<file path="src/rtl/mux_channel_scanner_pkg.sv">
// Shared definitions for the 6-to-1 mux channel scanner.
//   state_t   : scanner FSM states
//   NUM_CH    : number of mux channels
//   SEL_W     : mux select width
//   PARK_SEL_DEF : default idle select (6 or 7 so the mux outputs 0)
//   next_en() : next enabled channel strictly above a given index
//   first_en(): lowest enabled channel
package mux_channel_scanner_pkg;

  localparam int unsigned NUM_CH = 6;
  localparam int unsigned SEL_W  = 3;
  localparam logic [SEL_W-1:0] PARK_SEL_DEF = 3'b110;

  typedef enum logic [1:0] {
    IDLE,
    SCAN,
    HOLD
  } state_t;

  typedef struct packed {
    logic             found;
    logic [SEL_W-1:0] idx;
  } chan_pick_t;

  function automatic chan_pick_t next_en(input logic [NUM_CH-1:0] mask,
                                         input logic [SEL_W-1:0]  cur);
    chan_pick_t r;
    r = '0;
    for (int unsigned i = 0; i < NUM_CH; i++) begin
      if (!r.found && mask[i] && (i > 32'(cur))) begin
        r.found = 1'b1;
        r.idx   = SEL_W'(i);
      end
    end
    return r;
  endfunction

  function automatic chan_pick_t first_en(input logic [NUM_CH-1:0] mask);
    chan_pick_t r;
    r = '0;
    for (int unsigned i = 0; i < NUM_CH; i++) begin
      if (!r.found && mask[i]) begin
        r.found = 1'b1;
        r.idx   = SEL_W'(i);
      end
    end
    return r;
  endfunction

endpackage

</file>
<file path="src/rtl/mux_channel_scanner_if.sv">
// Signal bundle between the scanner, the mux it drives and the snapshot sink.
//   start/cont/chan_en : scan control
//   sel/mux_out        : mux select out, mux data back
//   snap/snap_valid/snap_ready : snapshot handshake
//   busy               : scan or hold in progress
// modport master: the scanner side; modport slave: the environment side.
interface mux_channel_scanner_if;
  import mux_channel_scanner_pkg::*;

  logic              start;
  logic              cont;
  logic [NUM_CH-1:0] chan_en;
  logic [SEL_W-1:0]  sel;
  logic              mux_out;
  logic [NUM_CH-1:0] snap;
  logic              snap_valid;
  logic              snap_ready;
  logic              busy;

  modport master (
    input  start, cont, chan_en, mux_out, snap_ready,
    output sel, snap, snap_valid, busy
  );

  modport slave (
    output start, cont, chan_en, mux_out, snap_ready,
    input  sel, snap, snap_valid, busy
  );

endinterface

</file>
<file path="src/rtl/mux_next_chan.sv">
// Priority picker: next enabled channel strictly above cur.
//   mask  : channel enable mask
//   cur   : current channel index
//   found : a higher enabled channel exists
//   nxt   : its index (0 when not found)
module mux_next_chan
  import mux_channel_scanner_pkg::*;
(
  input  logic [NUM_CH-1:0] mask,
  input  logic [SEL_W-1:0]  cur,
  output logic              found,
  output logic [SEL_W-1:0]  nxt
);

  chan_pick_t pick;

  always_comb begin
    pick  = next_en(mask, cur);
    found = pick.found;
    nxt   = pick.idx;
  end

endmodule

</file>
<file path="src/rtl/mux_channel_scanner.sv">
// Sequencer ahead of a 6-to-1 bit mux: steps sel through the enabled
// channels, holds each for DWELL cycles, samples mux_out at the end of the
// last dwell cycle and presents the packed 6-bit snapshot on a valid/ready
// handshake. Single-shot or continuous.
//   clk, rst : clock, synchronous active-high reset
//   bus      : mux_channel_scanner_if.master (control, mux, snapshot)
// Parameters: DWELL (1..15) cycles per channel, PARK_SEL (6 or 7) idle select.
module mux_channel_scanner
  import mux_channel_scanner_pkg::*;
#(
  parameter int unsigned      DWELL    = 2,
  parameter logic [SEL_W-1:0] PARK_SEL = PARK_SEL_DEF
) (
  input  logic                  clk,
  input  logic                  rst,
  mux_channel_scanner_if.master bus
);

  localparam logic [3:0] DWELL_RELOAD = 4'(DWELL - 1);

  state_t            state;
  logic [NUM_CH-1:0] en_q;
  logic [NUM_CH-1:0] snap_q;
  logic [SEL_W-1:0]  sel_q;
  logic [3:0]        cnt;
  logic              valid_q;
  logic              busy_q;

  logic              nxt_found;
  logic [SEL_W-1:0]  nxt_idx;
  chan_pick_t        launch_pick;
  logic              handshake;
  logic              do_launch;

  mux_next_chan u_next (
    .mask  (en_q),
    .cur   (sel_q),
    .found (nxt_found),
    .nxt   (nxt_idx)
  );

  // Start from IDLE and a continuous re-arm at handshake share one launch
  // path so both have identical timing.
  always_comb begin
    launch_pick = first_en(bus.chan_en);
    handshake   = (state == HOLD) && valid_q && bus.snap_ready;
    do_launch   = ((state == IDLE) && bus.start) || (handshake && bus.cont);
  end

  always_ff @(posedge clk) begin
    if (rst) begin
      state   <= IDLE;
      en_q    <= '0;
      snap_q  <= '0;
      sel_q   <= PARK_SEL;
      cnt     <= '0;
      valid_q <= 1'b0;
      busy_q  <= 1'b0;
    end else if (do_launch) begin
      en_q   <= bus.chan_en;
      snap_q <= '0;
      cnt    <= DWELL_RELOAD;
      busy_q <= 1'b1;
      if (launch_pick.found) begin
        state   <= SCAN;
        sel_q   <= launch_pick.idx;
        valid_q <= 1'b0;
      end else begin
        // empty mask: an all-zero snapshot is ready immediately
        state   <= HOLD;
        sel_q   <= PARK_SEL;
        valid_q <= 1'b1;
      end
    end else begin
      case (state)
        IDLE: begin
          sel_q <= PARK_SEL;
        end
        SCAN: begin
          if (cnt == '0) begin
            snap_q[sel_q] <= bus.mux_out;
            if (nxt_found) begin
              sel_q <= nxt_idx;
              cnt   <= DWELL_RELOAD;
            end else begin
              state   <= HOLD;
              sel_q   <= PARK_SEL;
              valid_q <= 1'b1;
            end
          end else begin
            cnt <= cnt - 4'd1;
          end
        end
        HOLD: begin
          if (handshake) begin
            state   <= IDLE;
            valid_q <= 1'b0;
            busy_q  <= 1'b0;
          end
        end
        default: begin
          state   <= IDLE;
          sel_q   <= PARK_SEL;
          valid_q <= 1'b0;
          busy_q  <= 1'b0;
        end
      endcase
    end
  end

  assign bus.sel        = sel_q;
  assign bus.snap       = snap_q;
  assign bus.snap_valid = valid_q;
  assign bus.busy       = busy_q;

endmodule

</file>
<file path="src/flat_wrapper.sv">
// flat-port wrapper written by rule: the top's interface ports become plain ports
module mux_channel_scanner_flat import mux_channel_scanner_pkg::*;
#(
  parameter int unsigned      DWELL    = 2,
  parameter logic [SEL_W-1:0] PARK_SEL = PARK_SEL_DEF
)
  (clk, rst, bus_start, bus_cont, bus_chan_en, bus_mux_out, bus_snap_ready, bus_sel, bus_snap, bus_snap_valid, bus_busy);
  mux_channel_scanner_if bus_i ();
  input  logic clk;
  input  logic rst;
  input wire logic [$bits(bus_i.start)-1:0] bus_start;
  input wire logic [$bits(bus_i.cont)-1:0] bus_cont;
  input wire logic [$bits(bus_i.chan_en)-1:0] bus_chan_en;
  input wire logic [$bits(bus_i.mux_out)-1:0] bus_mux_out;
  input wire logic [$bits(bus_i.snap_ready)-1:0] bus_snap_ready;
  output wire logic [$bits(bus_i.sel)-1:0] bus_sel;
  output wire logic [$bits(bus_i.snap)-1:0] bus_snap;
  output wire logic [$bits(bus_i.snap_valid)-1:0] bus_snap_valid;
  output wire logic [$bits(bus_i.busy)-1:0] bus_busy;
  assign bus_i.start = bus_start;
  assign bus_i.cont = bus_cont;
  assign bus_i.chan_en = bus_chan_en;
  assign bus_i.mux_out = bus_mux_out;
  assign bus_i.snap_ready = bus_snap_ready;
  assign bus_sel = bus_i.sel;
  assign bus_snap = bus_i.snap;
  assign bus_snap_valid = bus_i.snap_valid;
  assign bus_busy = bus_i.busy;
  mux_channel_scanner #(.DWELL(DWELL), .PARK_SEL(PARK_SEL)) u_core (.clk(clk), .rst(rst), .bus(bus_i));
endmodule
</file>
<file path="config.mk">
export PLATFORM = ihp-sg13g2
export DESIGN_NAME = mux_channel_scanner_flat
export DESIGN_NICKNAME = d
export VERILOG_FILES = /design/src/rtl/mux_channel_scanner_pkg.sv /design/src/rtl/mux_channel_scanner_if.sv /design/src/rtl/mux_next_chan.sv /design/src/rtl/mux_channel_scanner.sv /design/src/flat_wrapper.sv
export SDC_FILE = /design/constraint.sdc
export NUM_CORES = 1
export LEC_CHECK = 0
export BUFFER_PORTS_ARGS = -buffer_cell sg13g2_buf_2
export CORE_MARGIN = 20
export CORE_UTILIZATION = 40
export CTS_BUF_LIST = sg13g2_buf_16
export CTS_CLUSTER_SIZE = 7
export DETAILED_ROUTE_END_ITERATION = 10
export PLACE_DENSITY = 0.63
export SLEW_MARGIN = 20
export SYNTH_ARGS = -nofsm -noshare
export SYNTH_HDL_FRONTEND = slang
export SYNTH_SLANG_ARGS = --single-unit
</file>
<file path="constraint.sdc">
create_clock -name clk -period 1.4 [get_ports clk]
set_input_delay 0 -clock clk [delete_from_list [all_inputs] [get_ports clk]]
set_output_delay 0 -clock clk [all_outputs]
set_load 0.01 [all_outputs]
</file>
Yosys cells after proc, flatten, opt, wreduce, memory -nomap -nowiden
Cells that the tools add are included.
W data, S select, Z words.
Word-level totals
  register bits: 23
  bits in latches: 0
  memory bits (writable): 0
  memory bits (read-only): 0
  bits of input ports: 12
  output and inout bits: 11
  word-level logic and storage cells: 103
  memories: 0
Operators by class
  add/subtract/negate cells: 1
  $mul: 0
  div/mod/pow operators: 0
  magnitude comparators: 7
  equality and inequality tests: 10
  shift-type cells: 0
  mux-type cells: 37
  bitwise logic cells: 0
  reduce and logical (&&, ||, !) cells: 40
Operator list (number)
  $mux W4: 13
  $logic_and A1 B1 Y1: 19
  $mux W3: 4
  $mux W2: 5
  $reduce_and A2 Y1: 5
  $logic_not A1 Y1: 9
  $mux W1: 9
  $bwmux W6: 1
  $gt A2 B3 Y1 const A: 2
  $gt A3 B3 Y1 const A: 2
  $ne A2 B1 Y1 const B: 3
  $ne A3 B1 Y1 const B: 2
  $ne A3 B2 Y1 const B: 2
  $pmux W2 S3: 1
  $pmux W3 S2: 1
  $logic_not A4 Y1: 1
  $lt A3 B4 Y1 const B: 1
  $reduce_and A4 Y1: 1
  $reduce_or A2 Y1: 2
  $sub A4 B1 Y4 const B: 1
  $demux W1 S3: 1
  $ge A3 B1 Y1 const B: 1
  $gt A1 B3 Y1 const A: 1
  $pmux W1 S3: 1
  7 further kinds: 7

Longest topological paths before layout
Gate-level depths: netlist of run 1.
  depth after elaboration: 23
  depth in mapped cells: 6
  depth with buffers taken out: 5

Hierarchy
A second synthesis of run 1 with hierarchy kept.
Unflattened totals
  cells, all modules: 157
  area, all modules: 2362.2 um2
By module, submodules not included
  mux_channel_scanner: times used 1, cells an instance 131, area each 2140.9 um2, sequential area each 1077.8 um2
  mux_next_chan: times used 1, cells an instance 26, area each 221.3 um2, sequential area each 0.0 um2

Worst setup path before layout of run 1
Ideal clock, no wire load.
  kind: register -> register
  start point: reg u_core.cnt[2]
  end point: reg u_core.snap_q[2], in the netlist u_core.bus.snap[2]
  data arrival time: 0.927 ns
  slack: 0.353 ns
  stages on the path, launching flop included: 6
  cells stage by stage: dfrbpq_1 > nor4_2 > nand3_1 > nor3_2 > mux2_1 > nor2b_2
Between the ends
  word-level cells in the longest chain between the ends: 2
RTL lines
  from (decl): line mux_channel_scanner.sv:25  | logic [3:0] cnt;
  from (signal assigned): line mux_channel_scanner.sv:91  | cnt <= cnt - 4'd1;
  $logic_not A4 Y1: line mux_channel_scanner.sv:80  | if (cnt == '0) begin
  $reduce_and A2 Y1 (no line)
  to (signal, indexed assignment): line mux_channel_scanner.sv:81  | snap_q[sel_q] <= bus.mux_out;
  to (decl): line mux_channel_scanner.sv:23  | logic [NUM_CH-1:0] snap_q;
No other way between the ends.
A chain may end at the register's enable or synchronous reset.

Worst setup path after layout of run 1
  start point: reg u_core.cnt[2]
  end point: reg u_core.snap_q[4], in the netlist u_core.bus.snap[4]
Same word-level chain as after synthesis.

==> key figures, run 1 <==
Yosys
  – Ys flop type: dfrbpq_1
  – Syn Area/Cell: around 16 µm²
  – Compound-cell area share of the yosys netlist: 0.163
  – Mux cell area share after synthesis: 0.0575
  – Yosys reg bits: 21
  – Synth Instances: about 140
  – Cell area after synthesis: around 2200 µm²
  – Register area share after synthesis: 0.466
  – YS warnings: 1
  – Main combinational cell family by area after synthesis: simple AND/OR/NAND/NOR gates
  – Post-synth cell types: 25
  – Simple-gate share of the synthesized area: 0.282
  – Xor-xnor portion of the synthesized cell area: 0

Detailed routing
  – # DRC: 0
  – 1st-pass router iterations: 4
  – Via density: approximately 5.5
  – Routed Metal3 length: ~1600 µm
  – Vias: about 1.1k
  – Routed wl Metal4: between 60 and 70 µm
  – Initial DRC Count: a little over 80
  – Post-Route WL: ~4000 µm
  – Final ANT Viol Nets: 0
  – Metal2 WL: ~2300 µm
  – WL/cell: 20.4 µm

STA
  – Setup_tns: 0 ns
  – Setup Viol. Count Final: 0
  – Peak Freq: 0.847 GHz
  – Pins over their fanout limit: 0
  – Slew HR: 0.879
  – Final Hold Viols: 0
  – Slew @ Worst Pin: about 0.3 ns
  – Max Clock Skew: about 0.0020 ns
  – Fin. max-slew vios: 0
  – Fin crit period: approximately 1.2 ns
  – Fin crit share: 0.843
  – RSZ-0062 raised after global routing: false

Global route
  – Vias in the first global route: 1124
  – Pin count of the biggest net entering global routing: 9
  – GR Overflow Total: 0
  – Initial antenna violation count: 0
  – Total global routing track utilization: 0.0472
  – Global-route wire length before repair: between 6000 and 7000 µm

CTS
  – CTS tree: done
  – Clock transition at the registers of the reported paths: around 0.020 ns
  – Clock sink count: 21
  – CTS H-tree depth: 2
  – Cts repair resizes: 0
  – CTS Hold Buffers Added: 0
  – CTS max path bufs: 2
  – Skew-Pair Late Insertion Delay: 0.13 ns
  – CTS buffer count: 5
  – # Post-CTS Setup Buffers: 0
  – Root Driver: buf_16

Pwr
  – Clk pwr share: 0.403
  – Combinational share of power: 0.104
  – Internal power: between 1 and 1.5 mW
  – Leak: 152 nW
  – Sw Share: 0.181
  – Worst vdd ir: 0.00300 V
  – Pwr/cell area: roughly 630 nW/µm²
  – P_sw: between 0.3 and 0.4 mW
  – Register share of total power: 0.493

Cells and area
  – Area of the multi-input gates: 1110 µm²
  – Ant diodes: 0
  – Register Area: ~1000 µm²
  – Fillers: approximately 290
  – Nets: roughly 210
  – Synth-to-Final Area Change: 27.4%
  – Final Util: 0.560
  – Share of cells above drive strength 1: 0.186
  – Post-route cell area: 2820 µm²

Die
  – Initial core utilization: 0.439
  – Core area: 5030 µm²
  – IO Pins: 23
  – Die W: 114 µm
  – Die area: 13100 µm²
  – Num rows: 18
  – # Taps: 0
  – Chip Height: roughly 110 µm

Setup path
  – CP top delay family: simple AND/OR/NAND/NOR gates
  – Largest fanout on the critical path: 6
  – CP max-delay cell: nor4_2
  – Worst Setup Path Type: reg -> reg
  – CP Launch Type: register
  – CP endpoint kind: register
  – Worst-path cell chain: nor4_2, nand3_1, nor2_1, mux2_1, nor2b_2
  – Largest stage delay on the critical path: approximately 0.26 ns
  – WP data arrival: around 1.2 ns
  – CP required: between 1 and 1.5 ns
  – Buf/Inv on CP: 0

Placed design
  – Placer congestion estimate: between 0.4 and 0.5
  – I/O Buffers: 22
  – Placed Area: around 2600 µm²
  – Hpwl dp: 3080 µm

Hold path
  – Worst Hold Class: in -> reg

Run status
  – Status: complete, no violations

Flow run
  – Max Cap Viol: 0
==> metrics by stage <==
| stage | total power, mW | worst slack [ns] | hold WS, ns | std cells |
|---|---|---|---|---|
| 6_report | 1.78 | 0.220 | 0.0443 | 194 |
| 5_1_grt | 1.85 | 0.134 | 0.0551 | 194 |
| 4_1_cts | 1.80 | 0.218 | 0.0424 | 194 |
| 3_5_place_dp | 1.07 | 0.223 | 0.189 | 186 |
| 3_3_place_gp | 1.06 | 0.247 | 0.184 | 186 |
| 2_1_floorplan | 1.00 | 0.353 | 0.106 | 161 |
==> state kept, by name, summed over array words and instances, names as in the netlist <==
name,count
u_core.bus.busy,1
u_core.bus.sel,3
u_core.bus.snap,6
u_core.cnt,4
u_core.en_q,5
u_core.state,2
==> layout make-up <==
class	count	area share
inverters	6	0.0116
clock buffers	5	0.0805
flip-flops and latches	21	0.365
repair buffers	29	0.0889
clock inverters	3	0.00580
multi-input cells	109	0.394
tie cells	21	0.0541
==> worst register-to-register path, stage by stage, from the launching register on <==
cell and delay [ns]:
dfrbpq_1 0.20, nor4_2 0.26, nand3_1 0.23, nor2_1 0.11, mux2_1 0.17, nor2b_2 0.08
==> routing by layer <==
layer,track usage,part of all wire
Metal4,0,0.016
Metal3,0.0676,0.40
Metal5,0,0
Metal2,0.129,0.58
==> cells in the mapped netlist, types with 2 or more instances <==
library cell / n / area (µm²)
dfrbpq_1: 21 / 1030
nor3_2: 2 / 32.7
a221oi_1: 3 / 43.5
and2_1: 2 / 18.1
nor2_1: 16 / 116
a21o_1: 4 / 50.8
a21oi_1: 17 / 154
nor2b_2: 6 / 76.2
mux2_1: 7 / 127
buf_1: 2 / 14.5
nand3_1: 4 / 36.3
inv_1: 6 / 32.7
buf_2: 2 / 18.1
nand2b_1: 11 / 99.8
nor2b_1: 8 / 72.6
nor3_1: 5 / 45.4
nand3b_1: 2 / 25.4
o21ai_1: 11 / 99.8
nand2_1: 6 / 43.5
==> cells by family (layout without fill, tap and decap cells) <==
logic type,Yosys count,count (layout)
AND/OR/NAND/NOR,66,66
buffers and inverters,10,43
flip-flops,21,21
other,1,21
multiplexers,7,7
AO/OA/AOI/OAI,36,36
==> worst paths after layout <==
kind | from | to | slack [ns] | depth (start not counted)
max | u_core.cnt[2]$_SDFFE_PP0P_ | u_core.bus.snap[4]$_SDFFE_PP0P_ | 0.22 | 5
min reg2reg | u_core.bus.busy$_SDFFE_PP0P_ | u_core.bus.busy$_SDFFE_PP0P_ | 0.31 | 2
max reg2reg | u_core.cnt[2]$_SDFFE_PP0P_ | u_core.bus.snap[4]$_SDFFE_PP0P_ | 0.22 | 5
min | rst | u_core.state[0]$_SDFFE_PP0P_ | 0.04 | 2
==> power groups by stage <==
stage	Combinational (mW)	Sequential [mW]	Clock, mW
3_3_place_gp	0.181	0.883	0
2_1_floorplan	0.125	0.880	0
6_report	0.185	0.878	0.718
5_1_grt	0.209	0.882	0.757
3_5_place_dp	0.183	0.884	0
4_1_cts	0.185	0.878	0.733
==> cells in the final DEF, fill, tap and decap left out, types with 6 or more instances in the layout <==
cell	n
a21oi_1	17
buf_1	7
buf_2	22
dfrbpq_1	21
inv_1	9
mux2_1	7
nand2_1	6
nand2b_1	11
nor2_1	16
nor2b_1	8
nor2b_2	6
o21ai_1	11
tiehi	21
Note: power is estimated with default switching activity, not from simulation.
==> run 2: changes to the inputs <==
- ABC_AREA: not set -> 1
- clock period: 1.4 -> 1.2 ns (I/O delays scaled with it)
==> run 2 against run 1 <==
Maximum frequency up 5.7%; total power up 57%; critical path type unchanged; critical endpoint is now u_core.cnt[2]$_SDFFE_PP0P_; wire length up 2.0%; final cell count up 11%; largest cell class is now flip-flops and latches; largest power group unchanged.
==> key figures, run 2 <==
Run status
  – Status: complete, no violations (unchanged)

Die
  – Die area: 13000 µm² (was 13100 µm²)
  – Die W: 114 µm (about the same)
  – Initial core utilization: 0.437 (was 0.439)
  – Num rows: 18 (unchanged)
  – IO Pins: 23 (unchanged)
  – Chip Height: 114 µm (about the same)
  – # Taps: 0 (unchanged)
  – Core area: 5030 µm² (unchanged)

Placed design
  – Worst slack, placed: 0.0852 ns (was 0.223 ns)
  – Placer congestion estimate: 0.504 (was 0.466)
  – I/O Buffers: 22 (unchanged)
  – Hpwl dp: 3280 µm (was 3080 µm)
  – Placed Area: 2550 µm² (was 2570 µm²)
  – Placed instance count: 206 (was 186)

Pwr
  – Combinational share of power: 0.248 (was 0.104)
  – Final total power: 2.80 mW (was 1.78 mW)
  – Register share of total power: 0.452 (was 0.493)
  – Pwr/cell area: 1000 nW/µm² (was 633 nW/µm²)
  – Sw Share: 0.275 (was 0.181)
  – Worst vdd ir: 0.0113 V (was 0.00300 V)
  – Clk pwr share: 0.300 (was 0.403)
  – Internal power: 2.03 mW (was 1.46 mW)
  – P_sw: 0.769 mW (was 0.323 mW)
  – Leak: 152 nW (about the same)

Hold path
  – Worst Hold Class: in -> reg (unchanged)

Detailed routing
  – Post-Route WL: 4040 µm (was 3960 µm)
  – Initial DRC Count: 95 (was 81)
  – Final ANT Viol Nets: 0 (unchanged)
  – Vias: 1176 (was 1066)
  – 1st-pass router iterations: 4 (unchanged)
  – # DRC: 0 (unchanged)
  – WL/cell: 18.8 µm (was 20.4 µm)
  – Via density: 5.47 (was 5.49)

STA
  – Setup_tns: 0 ns (unchanged)
  – Max Clock Skew: 0.000554 ns (was 0.00199 ns)
  – Hold_ws: 0.0391 ns (was 0.0443 ns)
  – Slew @ Worst Pin: 0.176 ns (was 0.304 ns)
  – Fin crit share: 0.931 (was 0.843)
  – Peak Freq: 0.895 GHz (was 0.847 GHz)
  – Pins over their fanout limit: 0 (unchanged)
  – Final Hold Viols: 0 (unchanged)
  – Slew HR: 0.930 (was 0.879)
  – Setup Viol. Count Final: 0 (unchanged)
  – Fin crit period: 1.12 ns (was 1.18 ns)
  – RSZ-0062 raised after global routing: true (was false)
  – Final WS setup: 0.0831 ns (was 0.220 ns)
  – Fin. max-slew vios: 0 (unchanged)

CTS
  – Clock transition at the registers of the reported paths: 0.02 ns (about the same)
  – CTS H-tree depth: 2 (unchanged)
  – CTS buffer count: 5 (unchanged)
  – CTS max path bufs: 2 (unchanged)
  – CTS tree: done (unchanged)
  – Root Driver: buf_16 (unchanged)
  – Clock sink count: 21 (unchanged)
  – Skew-Pair Late Insertion Delay: 0.13 ns (about the same)

Setup path
  – WP data arrival: 1.13 ns (was 1.19 ns)
  – CP endpoint kind: register (unchanged)
  – CP Launch Type: register (unchanged)
  – Worst Setup Path Type: reg -> reg (unchanged)
  – Largest fanout on the critical path: 6 (unchanged)
  – CP required: 1.22 ns (was 1.41 ns)

Global route
  – Pin count of the biggest net entering global routing: 9 (unchanged)
  – Metal3 usage: 0.0710 (was 0.0676)
  – GRT Metal2 Usage: 0.124 (was 0.129)
  – Global-route wire length before repair: 6660 µm (was 6650 µm)
  – GR Overflow Total: 0 (unchanged)
  – Global-route Metal4 utilization: 0 (unchanged)
  – Vias in the first global route: 1175 (was 1124)
  – Most used routing layer: Metal2 (unchanged)
  – Total global routing track utilization: 0.0470 (was 0.0472)
  – Initial antenna violation count: 0 (unchanged)

Yosys
  – Count leader, synth: nand2_1 (was dfrbpq_1)
  – YS warnings: 1 (unchanged)
  – Area share of the largest cell type after synthesis: 0.469 (was 0.466)
  – Compound-cell area share of the yosys netlist: 0.169 (was 0.163)
  – Synth area leader: dfrbpq_1 (unchanged)
  – Cell area after synthesis: 2200 µm² (was 2210 µm²)
  – Syn Area/Cell: 13.6 µm² (was 15.7 µm²)
  – Ys flop type: dfrbpq_1 (unchanged)
  – Post-synth cell types: 22 (was 25)
  – Yosys reg bits: 21 (unchanged)
  – Synth Instances: 161 (was 141)
  – Synth top area cells: dfrbpq_1 47%, nand2_1 9.3%, a21oi_1 9.1% (was dfrbpq_1 47%, a21oi_1 7.0%, mux2_1 5.7%)
  – Commonest cells post-synth: 28 x nand2_1, 23 x inv_1, 22 x a21oi_1 (was 21 x dfrbpq_1, 17 x a21oi_1, 16 x nor2_1)
  – Xor-xnor portion of the synthesized cell area: 0.00661 (was 0)
  – Mux cell area share after synthesis: 0 (was 0.0575)
  – Simple-gate share of the synthesized area: 0.275 (was 0.282)
  – Register area share after synthesis: 0.469 (was 0.466)
  – Main combinational cell family by area after synthesis: simple AND/OR/NAND/NOR gates (unchanged)

Cells and area
  – Ant diodes: 0 (unchanged)
  – Most frequent cells in the layout: 28 x nand2_1, 26 x inv_1, 22 x a21oi_1, 22 x buf_2, 21 x tiehi (was 22 x buf_2, 21 x dfrbpq_1, 21 x tiehi)
  – Commonest non-fill, non-tap cell in the layout: nand2_1 (was buf_2)
  – Max FFs per register: 6 (unchanged)
  – Finished Layout Cells: 215 (was 194)
  – Nets: 226 (was 205)
  – Synth-to-Final Area Change: 27.4% (about the same)
  – Share of cells above drive strength 1: 0.191 (was 0.186)
  – Post-route cell area: 2800 µm² (was 2820 µm²)
  – Final Util: 0.556 (was 0.560)
  – Fillers: 299 (was 293)

Flow run
  – Max Cap Viol: 0 (unchanged)
## run 2: changes by cell type after synthesis, moves of 6 or more
cell,previous run,this run
inv_1,6,23
mux2_1,7,0
nand2_1,6,28
nand2b_1,11,2
nand3_1,4,10
nor2_1,16,10
nor2b_1,8,1
nor2b_2,6,0
## run 2: final timing paths
path / depth (start not counted) / endpoint / start / slack, ns
worst min-delay path: 2 / u_core.bus.busy$_SDFFE_PP0P_ / rst / 0.04
worst min register to register: 2 / u_core.bus.snap[2]$_SDFFE_PP0P_ / u_core.bus.snap[2]$_SDFFE_PP0P_ / 0.28
worst max register to register: 9 / u_core.cnt[2]$_SDFFE_PP0P_ / u_core.bus.sel[0]$_SDFFE_PP0P_ / 0.08
worst max-delay path: 9 / u_core.cnt[2]$_SDFFE_PP0P_ / u_core.bus.sel[0]$_SDFFE_PP0P_ / 0.08
## run 2: logic make-up (layout without fill, tap and decap cells)
logic type,count (synthesis),after routing
simple gates,71,71
compound gates,40,40
flops,21,21
xor+xnor,1,1
buf+inv,27,61
other cells,1,21
## run 2: power by group through the flow
stage | clock [mW] | combinational, mW | sequential [mW]
global route | 0.882 | 0.788 | 1.28
CTS | 0.857 | 0.695 | 1.26
finish | 0.840 | 0.693 | 1.26
global placement | 0 | 0.678 | 1.27
floorplan | 0 | 0.504 | 1.25
detailed placement | 0 | 0.687 | 1.27
## run 2: layout make-up
type | count | area [µm²] | share of cell area
Clock buffer | 5 | 227 | 0.0811
Clock inverter | 3 | 16.3 | 0.00584
Inverter | 26 | 147 | 0.0525
Multi-Input combinational cell | 112 | 989 | 0.353
Sequential cell | 21 | 1030 | 0.368
Tie cell | 21 | 152 | 0.0545
Timing Repair Buffer | 27 | 236 | 0.0843
## run 2: metal layers
layer	wire [µm]	part of all wire
Metal2	2190	0.54
Metal3	1710	0.42
Metal4	137	0.034
Metal5	0	0
## run 2: timing repair
action                     4_1_cts  5_1_grt
hold buffers                     0        0
resized for setup                0        1
setup buffers                    0        1
setup endpoints to repair        0        1
## run 2: worst max-delay path: stages, from the launching register on
cell      delay, ns
dfrbpq_1       0.24
inv_1          0.10
nand3_1        0.10
nand3_1        0.12
nand2_2        0.08
nand3_1        0.11
buf_1          0.11
nand2_1        0.04
nand3_1        0.06
nand2_1        0.04
==> run 3: changes to the inputs <==
- CTS_CLUSTER_SIZE: 7 -> not set
- HOLD_SLACK_MARGIN: not set -> 0.05
- clock period: 1.2 -> 1.4 ns (I/O delays scaled with it)
==> run 3 against run 2 <==
Combinational power shrank 14%; first-iteration DRC count decreased by 24%; sequential share of layout area decreased by 0.16 points; count of clock-buffer cells in the layout unchanged; worst setup slack gained 0.14 ns; final cell count unchanged; clock power down 14%; non-clock buffer count is the same; clock skew increased by 0.00077 ns; wire length rose by 0.15%; critical endpoint is now u_core.cnt[0]$_SDFFE_PP0P_; largest cell class unchanged; largest power group unchanged.
==> key figures, run 3 (synthesis gave the netlist of run 2 again) <==
Die
  – Die W: 114 µm (unchanged)
  – Num rows: 18 (unchanged)
  – # Taps: 0 (unchanged)
  – Initial core utilization: 0.437 (unchanged)
  – Core area: 5030 µm² (unchanged)
  – Die area: 13000 µm² (unchanged)
  – IO Pins: 23 (unchanged)
  – Chip Height: 114 µm (unchanged)

Detailed routing
  – Initial DRC Count: 72 (was 95)
  – Routed Metal3 length: 1740 µm (was 1710 µm)
  – # DRC: 0 (unchanged)
  – 1st-pass router iterations: 4 (unchanged)
  – WL/cell: 18.8 µm (about the same)
  – Post-Route WL: 4050 µm (was 4040 µm)
  – Routed wl Metal4: 45 µm (was 137 µm)
  – Final ANT Viol Nets: 0 (unchanged)
  – Vias: 1132 (was 1176)
  – Metal2 WL: 2270 µm (was 2190 µm)
  – Via density: 5.27 (was 5.47)

Cells and area
  – Ant diodes: 0 (unchanged)
  – Max FFs per register: 6 (unchanged)
  – Nets: 226 (unchanged)
  – Share of cells above drive strength 1: 0.186 (was 0.191)
  – Commonest non-fill, non-tap cell in the layout: nand2_1 (unchanged)
  – Synth-to-Final Area Change: 27.8% (was 27.4%)
  – Most frequent cells in the layout: 28 x nand2_1, 26 x inv_1, 22 x a21oi_1, 22 x buf_2 (was 28 x nand2_1, 26 x inv_1, 22 x a21oi_1, 22 x buf_2, 21 x tiehi)

CTS
  – CTS H-tree depth: 2 (unchanged)
  – CTS Hold Buffers Added: 1 (was 0)
  – Cts repair resizes: 0 (unchanged)
  – CTS max path bufs: 2 (unchanged)
  – Skew-Pair Late Insertion Delay: 0.13 ns (about the same)
  – CTS buffer count: 5 (unchanged)
  – CTS tree: done (unchanged)
  – Clock transition at the registers of the reported paths: 0.02 ns (about the same)
  – Clock sink count: 21 (unchanged)
  – # Post-CTS Setup Buffers: 0 (unchanged)
  – Root Driver: buf_16 (unchanged)

Setup path
  – Worst Setup Path Type: reg -> reg (unchanged)
  – Largest fanout on the critical path: 8 (was 6)
  – CP endpoint kind: register (unchanged)
  – R2R depth: 8 (was 9)
  – CP required: 1.41 ns (was 1.22 ns)
  – CP Launch Type: register (unchanged)
  – WP data arrival: 1.19 ns (was 1.13 ns)

Global route
  – Global-route Metal4 utilization: 0 (unchanged)
  – Most used routing layer: Metal2 (unchanged)
  – Vias in the first global route: 1145 (was 1175)
  – Global-route wire length before repair: 6660 µm (unchanged)
  – Initial antenna violation count: 0 (unchanged)
  – Total global routing track utilization: 0.0473 (was 0.0470)
  – Metal3 usage: 0.0721 (was 0.0710)
  – GRT Metal2 Usage: 0.124 (unchanged)
  – GR Overflow Total: 0 (unchanged)
  – Pin count of the biggest net entering global routing: 9 (unchanged)

Placed design
  – Placer congestion estimate: 0.504 (about the same)
  – Worst slack, placed: 0.226 ns (was 0.0852 ns)
  – Hpwl dp: 3240 µm (was 3280 µm)
  – I/O Buffers: 22 (unchanged)

STA
  – Setup Viol. Count Final: 0 (unchanged)
  – Pins over their fanout limit: 0 (unchanged)
  – Fin crit share: 0.841 (was 0.931)
  – Max Clock Skew: 0.00133 ns (was 0.000554 ns)
  – Final WS setup: 0.223 ns (was 0.0831 ns)
  – Final Hold Viols: 0 (unchanged)
  – Slew HR: 0.928 (was 0.930)
  – Slew @ Worst Pin: 0.181 ns (was 0.176 ns)
  – Peak Freq: 0.849 GHz (was 0.895 GHz)
  – Fin. max-slew vios: 0 (unchanged)
  – Fin crit period: 1.18 ns (was 1.12 ns)
  – Setup_tns: 0 ns (unchanged)
  – RSZ-0062 raised after global routing: false (was true)

Pwr
  – Final total power: 2.40 mW (was 2.80 mW)
  – Pwr/cell area: 855 nW/µm² (was 1000 nW/µm²)
  – Worst vdd ir: 0.0113 V (about the same)
  – Leak: 150 nW (was 152 nW)

Hold path
  – Hold path depth: 3 (was 2)
  – Worst Hold Class: in -> reg (unchanged)

Run status
  – Status: complete, no violations (unchanged)

Flow run
  – Max Cap Viol: 0 (unchanged)
-- run 3: changes by cell type in the layout (fill, tap and decap cells not counted), sizes merged --
cell         before  now
buf              32   31
dlygate4sd3       0    1
-- run 3: routing by layer --
| layer | vias to the layer above | part of all wire |
|---|---|---|
| Metal1 | 631 | - |
| Metal2 | 489 | 0.56 |
| Metal3 | 12 | 0.43 |
| Metal4 | 0 | 0.011 |
| Metal5 | - | 0 |
-- run 3: critical path, cell delays in order (launching register included) --
cell and delay (ns):
dfrbpq_1 0.27, nor2_2 0.10, nand3_1 0.09, nand3_1 0.15, nand2_2 0.09, nand3_1 0.15
inv_2 0.08, nand2_1 0.06, a21oi_1 0.07
-- run 3: path summary, 6_finish.rpt --
check	from	endpoint	slack (ns)
worst max-delay path	u_core.bus.sel[1]$_SDFFE_PP1P_	u_core.cnt[0]$_SDFFE_PP0P_	0.22
worst min-delay path	bus_chan_en[5]	u_core.en_q[5]$_SDFFE_PP0P_	0.06
worst max register to register	u_core.bus.sel[1]$_SDFFE_PP1P_	u_core.cnt[0]$_SDFFE_PP0P_	0.22
worst min register to register	u_core.bus.snap[5]$_SDFFE_PP0P_	u_core.bus.snap[5]$_SDFFE_PP0P_	0.28
-- run 3: cell type report --
cell class                      instances  area [µm²]
Clock inverter                          3        16.3
Sequential cell                        21        1030
Tie cell                               21         152
Fill cell                             307        2220
Inverter                               26         147
Clock buffer                            5         227
Multi-Input combinational cell        112         989
Timing Repair Buffer                   27         245
-- run 3: metrics by stage --
| stage | std cells | hold WS (ns) | cell area (µm²) | util |
|---|---|---|---|---|
| 6_report | 215 | 0.0631 | 2810 | 0.558 |
| 5_1_grt | 215 | 0.0818 | 2810 | 0.558 |
| 3_5_place_dp | 206 | 0.182 | 2550 | 0.506 |
| 2_1_floorplan | 181 | 0.0527 | 2340 | - |
| 3_3_place_gp | 206 | 0.178 | 2550 | 0.506 |
| 4_1_cts | 215 | 0.0577 | 2810 | 0.558 |
-- run 3: report_power, final --
| part | internal (mW) | total (mW) | switching [mW] |
|---|---|---|---|
| clock network | 0.526 | 0.724 | 0.198 |
| logic | 0.216 | 0.595 | 0.378 |
| registers | 0.992 | 1.08 | 0.0882 |
